**src/rtl/riscv_pkg.sv**
```systemverilog
// Shared encodings for the core front end: FSM states, halt causes and the
// default halt instruction word.
package riscv_pkg;

  localparam logic [1:0] ST_BOOT   = 2'd0;
  localparam logic [1:0] ST_RUN    = 2'd1;
  localparam logic [1:0] ST_HALTED = 2'd2;

  localparam logic [1:0] HC_NONE      = 2'b00;
  localparam logic [1:0] HC_INV_ADDR  = 2'b01;
  localparam logic [1:0] HC_HALT_INSN = 2'b10;

  localparam logic [31:0] HALT_INSTR_DEFAULT = 32'h0000_0000;

endpackage

```
**src/rtl/pc_sequencer_next_pc_mux.sv**
```systemverilog
// Next-PC selection (jump over branch over sequential) and the pc+4 link adder.
module next_pc_mux #(
  parameter int XLEN = 64
) (
  input  logic [XLEN-1:0] pc,
  input  logic            jump,
  input  logic [XLEN-1:0] jump_target,
  input  logic            branch_taken,
  input  logic [XLEN-1:0] branch_target,
  output logic [XLEN-1:0] next_pc,
  output logic [XLEN-1:0] pc_plus4
);

  localparam logic [XLEN-1:0] PC_STEP = XLEN'(4);

  // Wraps modulo 2^XLEN by construction.
  assign pc_plus4 = pc + PC_STEP;

  always_comb begin
    next_pc = pc_plus4;
    if (jump)
      next_pc = jump_target;
    else if (branch_taken)
      next_pc = branch_target;
  end

endmodule

```
**src/rtl/pc_sequencer.sv**
```systemverilog
// Architectural PC owner for the fetch stage: BOOT/RUN/HALTED sequencing,
// halt cause capture and a saturating retired-instruction counter.
//
//   state     | meaning
//   ST_BOOT   | one cycle after reset, pc held at RESET_PC, fetch not valid
//   ST_RUN    | fetching; pc advances unless stalled or halting
//   ST_HALTED | stopped on fault or halt instruction; only reset leaves
module pc_sequencer
  import riscv_pkg::*;
#(
  parameter int               XLEN       = 64,
  parameter logic [XLEN-1:0]  RESET_PC   = '0,
  parameter logic [31:0]      HALT_INSTR = HALT_INSTR_DEFAULT,
  parameter int               CNT_W      = 32
) (
  input  logic             clk,
  input  logic             rst_n,
  input  logic [31:0]      instruction,
  input  logic             inv_addr,
  input  logic             stall,
  input  logic             branch_taken,
  input  logic [XLEN-1:0]  branch_target,
  input  logic             jump,
  input  logic [XLEN-1:0]  jump_target,
  output logic [XLEN-1:0]  pc,
  output logic [XLEN-1:0]  pc_plus4,
  output logic             fetch_valid,
  output logic             halted,
  output logic [1:0]       halt_cause,
  output logic [CNT_W-1:0] retired_count
);

  localparam logic [CNT_W-1:0] CNT_ONE = CNT_W'(1);

  logic [1:0]      state;
  logic [XLEN-1:0] next_pc;

  next_pc_mux #(.XLEN(XLEN)) u_next_pc_mux (
    .pc            (pc),
    .jump          (jump),
    .jump_target   (jump_target),
    .branch_taken  (branch_taken),
    .branch_target (branch_target),
    .next_pc       (next_pc),
    .pc_plus4      (pc_plus4)
  );

  assign fetch_valid = (state == ST_RUN);
  assign halted      = (state == ST_HALTED);

  always_ff @(posedge clk or negedge rst_n) begin
    if (!rst_n) begin
      state         <= ST_BOOT;
      pc            <= RESET_PC;
      halt_cause    <= HC_NONE;
      retired_count <= '0;
    end else begin
      case (state)
        ST_BOOT: state <= ST_RUN;
        ST_RUN: begin
          if (!stall) begin
            // Halting leaves pc on the offending address for debug.
            if (inv_addr) begin
              state      <= ST_HALTED;
              halt_cause <= HC_INV_ADDR;
            end else if (instruction == HALT_INSTR) begin
              state      <= ST_HALTED;
              halt_cause <= HC_HALT_INSN;
            end else begin
              pc <= next_pc;
              if (retired_count != '1)
                retired_count <= retired_count + CNT_ONE;
            end
          end
        end
        ST_HALTED: state <= ST_HALTED;
        default:   state <= ST_BOOT;
      endcase
    end
  end

endmodule

```
**config.mk**
```make
export PLATFORM = ihp-sg13g2
export DESIGN_NAME = pc_sequencer
export DESIGN_NICKNAME = d
export VERILOG_FILES = /design/src/rtl/riscv_pkg.sv /design/src/rtl/pc_sequencer_next_pc_mux.sv /design/src/rtl/pc_sequencer.sv
export SDC_FILE = /design/constraint.sdc
export NUM_CORES = 1
export LEC_CHECK = 0
export BUFFER_PORTS_ARGS = -buffer_cell sg13g2_buf_2
export CAP_MARGIN = 0
export CORE_MARGIN = 22
export CORE_UTILIZATION = 25
export CTS_BUF_LIST = sg13g2_buf_16
export DETAILED_ROUTE_END_ITERATION = 16
export GPL_TIMING_DRIVEN = 0
export PLACE_DENSITY = 0.55
export SYNTH_ARGS = -nofsm -noshare
export SYNTH_HDL_FRONTEND = slang
export SYNTH_SLANG_ARGS = --single-unit
```
**constraint.sdc**
```tcl
create_clock -name clk -period 2 [get_ports clk]
set_input_delay 0.4 -clock clk [delete_from_list [all_inputs] [get_ports clk]]
set_output_delay 0.4 -clock clk [all_outputs]
set_load 0.01 [all_outputs]
```
==> qor.csv, run 1 <==
stage,metric,value,unit
final_layout,antenna_cells,0,
setup_path,path_max_fanout,6,
floorplanning,die_h,275,um
final_layout,seqCellArea,4970,sq um
floorplanning,io_pins,330,
final_layout,fin_area,19900,sq um
floorplanning,rows,60,
drt,drt_iter0_drc,733,
timing,rsz0062_at_grt,true,
timing,fmax,483,MHz
timing,setup_viol,18,
global_route,grt_start_max_net_pins,17,
timing,slew_violations,0,
timing,drv_fanout,1,
setup_path,crit_arrival,1.67,ns
hold_path,hold_start,retired_count[18],
timing,finClkSkew,0.00853,ns
outcome,violations,"fanout limit, setup timing",
clocking,htreeDepth,4,
power,p_leak,2120,nW
timing,whs,0.287,ns
final_layout,fillers,3482,
setup_path,critPathLaunchType,flip-flop,
timing,fin_tns_setup,-0.618,ns
setup_path,worst-path-buf-inv,3,
placed_design,io_buffer_count,328,
outcome,status,"complete, but fails checks",
setup_path,r2r_cells,16,
hold_path,hold_depth,1,
power,finalPower,0.00960,W
setup_path,r2r_end,pc[37],
setup_path,crit_top_cell,buf_2,
power,p_per_area,481,nW/um^2
drt,drc_errors,0,
floorplanning,nWellTaps,0,
clocking,cts.clk_slew.worst_paths,0.03,ns
clocking,clk_path_buf_depth,2,
logic_synthesis,ys_types,34,
timing,tightest_slew,0.453,ns
timing,layout_setup_ws,-0.0711,ns
global_route,grt_pass1_wl,85.4,mm
drt,vias,9929,
drt,wl_metal4,4.09,mm
clocking,cts_made_buffers,17,
logic_synthesis,synthFlopType,dfrbpq_1,
global_route,first_global_vias,9508,
drt,via_per_inst,6.44,
setup_path,cp-end-kind,output port,
power,vdd_ir_drop_max,10.9,mV
clocking,cts_tree,built,
logic_synthesis,synth_area,13300,sq um
setup_path,crit_required,1.60,ns
floorplanning,dieArea,75500,sq um
drt,metal2Wirelength,30.7,mm
timing,period_minus_slack,2.07,ns
final_layout,synthToLayoutAreaGrowth,49.9,%
clocking,insertion_delay,0.23,ns
final_layout,final_layout_size_suffix_gt1_share,35.2,%
drt,dr_wl_metal3,28.4,mm
logic_synthesis,yosysWarnings,1,
clocking,clkSinkCount,100,
timing,slew_headroom,81.9,%
flow_run,max_cap_viol_count,0,
drt,wl_per_cell,41.0,um
setup_path,crit_chain,"and4_2, nand4_1, or3_1, buf_2, buf_8, nor3_2, xor2_1, buf_2",
floorplanning,die_w,275,um
placed_design,dp_cells,1332,
global_route,antenna_found_initial,0,
drt,drt_first_pass_iters,5,
logic_synthesis,ys_seq_area_share,36.8,%
final_layout,nNetsFinal,1698,
setup_path,cpLargestDelayFamily,simple AND/OR/NAND/NOR gates,
drt,routed_wl,63.3,mm
logic_synthesis,yosys_register_bits,100,
floorplanning,start_util,25.5,%
final_layout,layout.cells.non_filler,1542,
floorplanning,core_area,52300,sq um
setup_path,cp_slowest_stage_delay,0.23,ns
setup_path,crit_cells,8,
logic_synthesis,syn_nets,1099,
timing,hold_violations,0,
timing,period_share,104,%
setup_path,setup.worst_path.class,flip-flop to output port,
hold_path,hp-class,flip-flop to flip-flop,
setup_path,r2r_start,pc[20],
placed_design,placed_area,16800,sq um
drt,ant_nets,0,
placed_design,gp_congestion,0.586,
setup_path,slowest_stage,and4_2,
logic_synthesis,netlist_instances,933,
logic_synthesis,syn_area_per_cell,14.3,sq um
global_route,grt.overflow.total,0,
final_layout,multi_input_comb_area,7480,sq um
global_route,grt.total_usage,10.6,%
clocking,clockRootBuffer,buf_16,
hold_path,holdPathEnd,retired_count[18],
placed_design,dpl.hpwl,50.4,mm
setup_path,regToRegSetupSlack,0.09,ns
[layout make-up]
| cell class | count | area share [%] |
|---|---|---|
| Clock buffer | 17 | 3.87 |
| Clock inverter | 12 | 0.327 |
| Buffer | 81 | 4.53 |
| Inverter | 43 | 1.17 |
| Timing Repair Buffer | 601 | 27.7 |
| Multi-Input combinational cell | 688 | 37.5 |
| Sequential cell | 100 | 24.9 |
[cells in the final DEF, fill, tap and decap left out, types with 31 or more instances in the layout]
cell / instances
nand2_1: 40
buf_8: 31
o21ai_1: 71
a21oi_1: 76
inv_1: 55
buf_1: 247
nor2_1: 50
dfrbpq_1: 59
xnor2_1: 62
dfrbpq_2: 41
buf_2: 378
a22oi_1: 41
nand3_1: 54
[synth_stat cells (17+ instances only)]
cell,number,area [sq um]
dfrbpq_1,100,4900
a21oi_1,76,689
o21ai_1,71,644
buf_1,65,472
xnor2_1,62,900
nor2_1,56,406
nand3_1,54,490
nand2_1,51,370
inv_1,43,234
a22oi_1,41,445
nand4_1,30,327
nor4_1,30,327
xor2_1,28,406
a21o_1,25,318
and2_1,25,227
nand2b_1,25,227
nor3_1,24,218
buf_2,23,209
a221oi_1,18,261
and4_1,17,247
[worst reg2reg max path, stage by stage, from the launching register on]
cell and delay (ns):
dfrbpq_2 0.20, nand3_1 0.09, buf_4 0.10, or2_1 0.12, buf_8 0.08, nor4_2 0.19
buf_2 0.13, nand4_1 0.14, buf_2 0.12, buf_1 0.07, buf_1 0.07, buf_1 0.06
buf_1 0.06, buf_1 0.06, buf_1 0.07, a21o_1 0.10, a21o_1 0.11
[power by group]
group | total, W | internal (W) | switching [W]
sequential | 0.00398 | 0.00355 | 0.000427
combinational | 0.00364 | 0.00167 | 0.00197
clock | 0.00197 | 0.00125 | 0.000725
[state kept, by name (all words and copies together), names as in the netlist]
| name | cells |
|---|---|
| halt_cause | 2 |
| pc | 64 |
| retired_count | 32 |
| state | 2 |
[routing by layer]
layer   part of all wire (%)  track usage [%]
Metal5                 0.081                0
Metal4                   6.5            0.448
Metal3                    45             17.2
Metal2                    49             25.6
[how the worst max path moves through the flow]
| stage | to | startpoint |
|---|---|---|
| final | pc_plus4[60] | pc[5] |
| after global routing | pc[35] | pc[35] |
| after CTS | pc_plus4[37] | pc[2] |
| after detailed placement | pc[36] | instruction[18] |
| after global placement | pc[31] | instruction[27] |
| after floorplan | pc_plus4[60] | pc[23] |
[stage by stage]
stage | setup WS (ns) | utilization, %
floorplan | 0.256 | -
global placement | -0.366 | 31.2
detailed placement | -0.868 | 32.2
CTS | -0.151 | 36.1
global route | -0.197 | 38.2
finish | -0.0711 | 38.2
[repair_timing]
item / CTS / global route
gates resized for setup: 141 / 87
pin swaps: 46 / 62
hold buffers: 0 / 0
setup endpoints to repair: 114 / 100
setup buffers: 103 / 118
[cells by family after synthesis]
family          after synthesis  synth area share [%]
xor+xnor                     90                  9.82
flops                       100                  36.8
compound gates              231                  17.7
mux                           7                 0.954
buf+inv                     145                  8.67
simple gates                360                  26.0
Power figures use the tool's default switching activity.
==> inputs of run 2 (changes only) <==
==> constraint.sdc (replaced) <==
create_clock -name clk -period 2.4 [get_ports clk]
set_input_delay 0.48 -clock clk [delete_from_list [all_inputs] [get_ports clk]]
set_output_delay 0.48 -clock clk [all_outputs]
set_load 0.01 [all_outputs]
==> qor.csv, run 2 (synthesis gave the netlist of run 1 again) <==
stage,metric,value,unit
outcome,status,"complete, but fails checks",
outcome,violations,fanout limit,
final_layout,largest_reg_flops,64,
floorplanning,rows,60,
setup_path,regToRegSetupSlack,0.14,ns
timing,layout_setup_ws,0.0876,ns
drt,via_per_inst,6.52,
clocking,clockRootBuffer,buf_16,
power,combPwrFrac,35.8,%
final_layout,final_util,35.0,%
placed_design,dpl_worst_slack,-0.548,ns
final_layout,top_register,pc,
setup_path,setup.worst_path.end,pc_plus4[37],
floorplanning,nWellTaps,0,
power,power_frac_seq,42.7,%
timing,tightest_slew,0.467,ns
timing,slew_headroom,81.4,%
floorplanning,dieArea,75500,sq um
setup_path,crit_required,1.92,ns
final_layout,synthToLayoutAreaGrowth,37.3,%
floorplanning,start_util,25.5,%
setup_path,r2r_start,pc[20],
power,p_per_area,415,nW/um^2
drt,drt_first_pass_iters,5,
floorplanning,core_area,52300,sq um
hold_path,hp-class,flip-flop to flip-flop,
timing,finClkSkew,0.00787,ns
clocking,ctsHoldBuffers,0,
global_route,grt_start_max_net_pins,17,
floorplanning,io_pins,330,
setup_path,setup.worst_path.class,flip-flop to output port,
power,p_sw,0.00247,W
timing,slew_violations,0,
setup_path,cp-end-kind,output port,
placed_design,io_buffer_count,328,
floorplanning,die_h,275,um
clocking,clk_path_buf_depth,2,
drt,vias,9186,
drt,drt_iter0_drc,615,
drt,routed_wl,60.8,mm
setup_path,crit_start,pc[20],
power,power_frac_clock,21.5,%
final_layout,seqCellArea,4910,sq um
timing,fmax,432,MHz
clocking,cts_made_buffers,17,
drt,drc_errors,0,
timing,period_minus_slack,2.31,ns
global_route,grt_pass1_wl,83.1,mm
placed_design,dpl.hpwl,50.4,mm
power,p_sw_share,32.6,%
final_layout,mostFrequentLayoutCell,buf_2,
final_layout,reg.largest.list,"pc x64, retired_count x32",
global_route,grt.total_usage,10.3,%
final_layout,multi_input_comb_area,7370,sq um
drt,ant_nets,0,
setup_path,crit_arrival,1.83,ns
hold_path,hold_start,retired_count[18],
setup_path,critPathLaunchType,flip-flop,
timing,hold_violations,0,
clocking,cts_tree,built,
power,p_leak,2200,nW
clocking,clkSinkCount,100,
global_route,antenna_found_initial,0,
final_layout,final_layout_size_suffix_gt1_share,31.3,%
global_route,grt.overflow.total,0,
final_layout,mostFrequentLayoutCells,"buf_2 (372), buf_1 (153), dfrbpq_1 (96)",
flow_run,max_cap_viol_count,0,
timing,drv_fanout,1,
power,p_int,0.00511,W
clocking,insertion_delay,0.23,ns
drt,wl_per_cell,43.2,um
clocking,cts.clk_slew.worst_paths,0.03,ns
final_layout,fillers,3562,
power,vdd_ir_drop_max,5.85,mV
power,finalPower,0.00759,W
final_layout,antenna_cells,0,
floorplanning,die_w,275,um
timing,period_share,96.3,%
placed_design,gp_congestion,0.586,
timing,setup_viol,0,
setup_path,r2r_cells,19,
timing,rsz0062_at_grt,true,
global_route,first_global_vias,9249,
final_layout,nNetsFinal,1565,
clocking,htreeDepth,4,
setup_path,r2r_end,pc[37],
setup_path,path_max_fanout,8,
[run 2: changes by cell type in the layout (fill, tap and decap cells not counted), moves of 9 or more]
cell / delta
buf_1: -94
buf_4: -9
buf_8: -21
dfrbpq_1: +37
dfrbpq_2: -37
nand2_1: +10
nand2_2: -10
[run 2: repair_timing]
item                                    4_1_cts  5_1_grt
resized for setup                            36       23
setup buffers                                25       29
pin swaps                                    18       17
endpoints found under the setup margin       70       63
[run 2: worst min path at each step]
stage / endpoint / slack, ns / depth (start not counted)
2_1_floorplan: state[0] / 0.26 / 1
3_3_place_gp: halt_cause[1] / 0.28 / 2
3_5_place_dp: retired_count[18] / 0.28 / 1
4_1_cts: retired_count[18] / 0.29 / 1
5_1_grt: retired_count[18] / 0.31 / 1
6_report: retired_count[18] / 0.28 / 1
[run 2: layout make-up]
| cell class | instances | share of cell area (%) |
|---|---|---|
| Multi-Input combinational cell | 688 | 40.3 |
| Sequential cell | 100 | 26.8 |
| Timing Repair Buffer | 451 | 22.0 |
| Buffer | 98 | 4.92 |
| Clock buffer | 17 | 4.22 |
| Inverter | 43 | 1.28 |
| Clock inverter | 12 | 0.357 |
[run 2: worst max-delay path, stage by stage, from the launching register on]
cell      delay [ns]
dfrbpq_1        0.20
buf_8           0.09
nand3_1         0.23
or2_1           0.17
buf_4           0.11
nor4_2          0.19
buf_2           0.13
nand4_1         0.15
xnor2_1         0.21
buf_2           0.14
[run 2: layer usage]
layer   wire, um  track usage (%)  vias up  part of all wire (%)
Metal1         -                -     4322                     -
Metal2     29800             24.9     4450                    49
Metal3     27400             16.8      398                    45
Metal4      3470            0.488       16                   5.7
Metal5       136                0        -                  0.22
[run 2: power groups by stage]
stage                     registers [W]  logic, W  clock network [W]
after global placement          0.00323   0.00262                  0
after global routing            0.00329   0.00295            0.00171
after floorplan                 0.00326   0.00119                  0
final                           0.00324   0.00272            0.00163
after CTS                       0.00322   0.00272            0.00165
after detailed placement        0.00324   0.00269                  0
[run 2: through the flow]
stage               hold slack [ns]  area [sq um]  setup TNS [ns]  instances
finish                        0.284         18300               0       1409
CTS                           0.288         18000               0       1385
detailed placement            0.280         16800          -15.18       1332
global placement              0.276         16300          -0.282       1261
global route                  0.307         18300         -0.0438       1409
floorplan                     0.260         13300               0        933
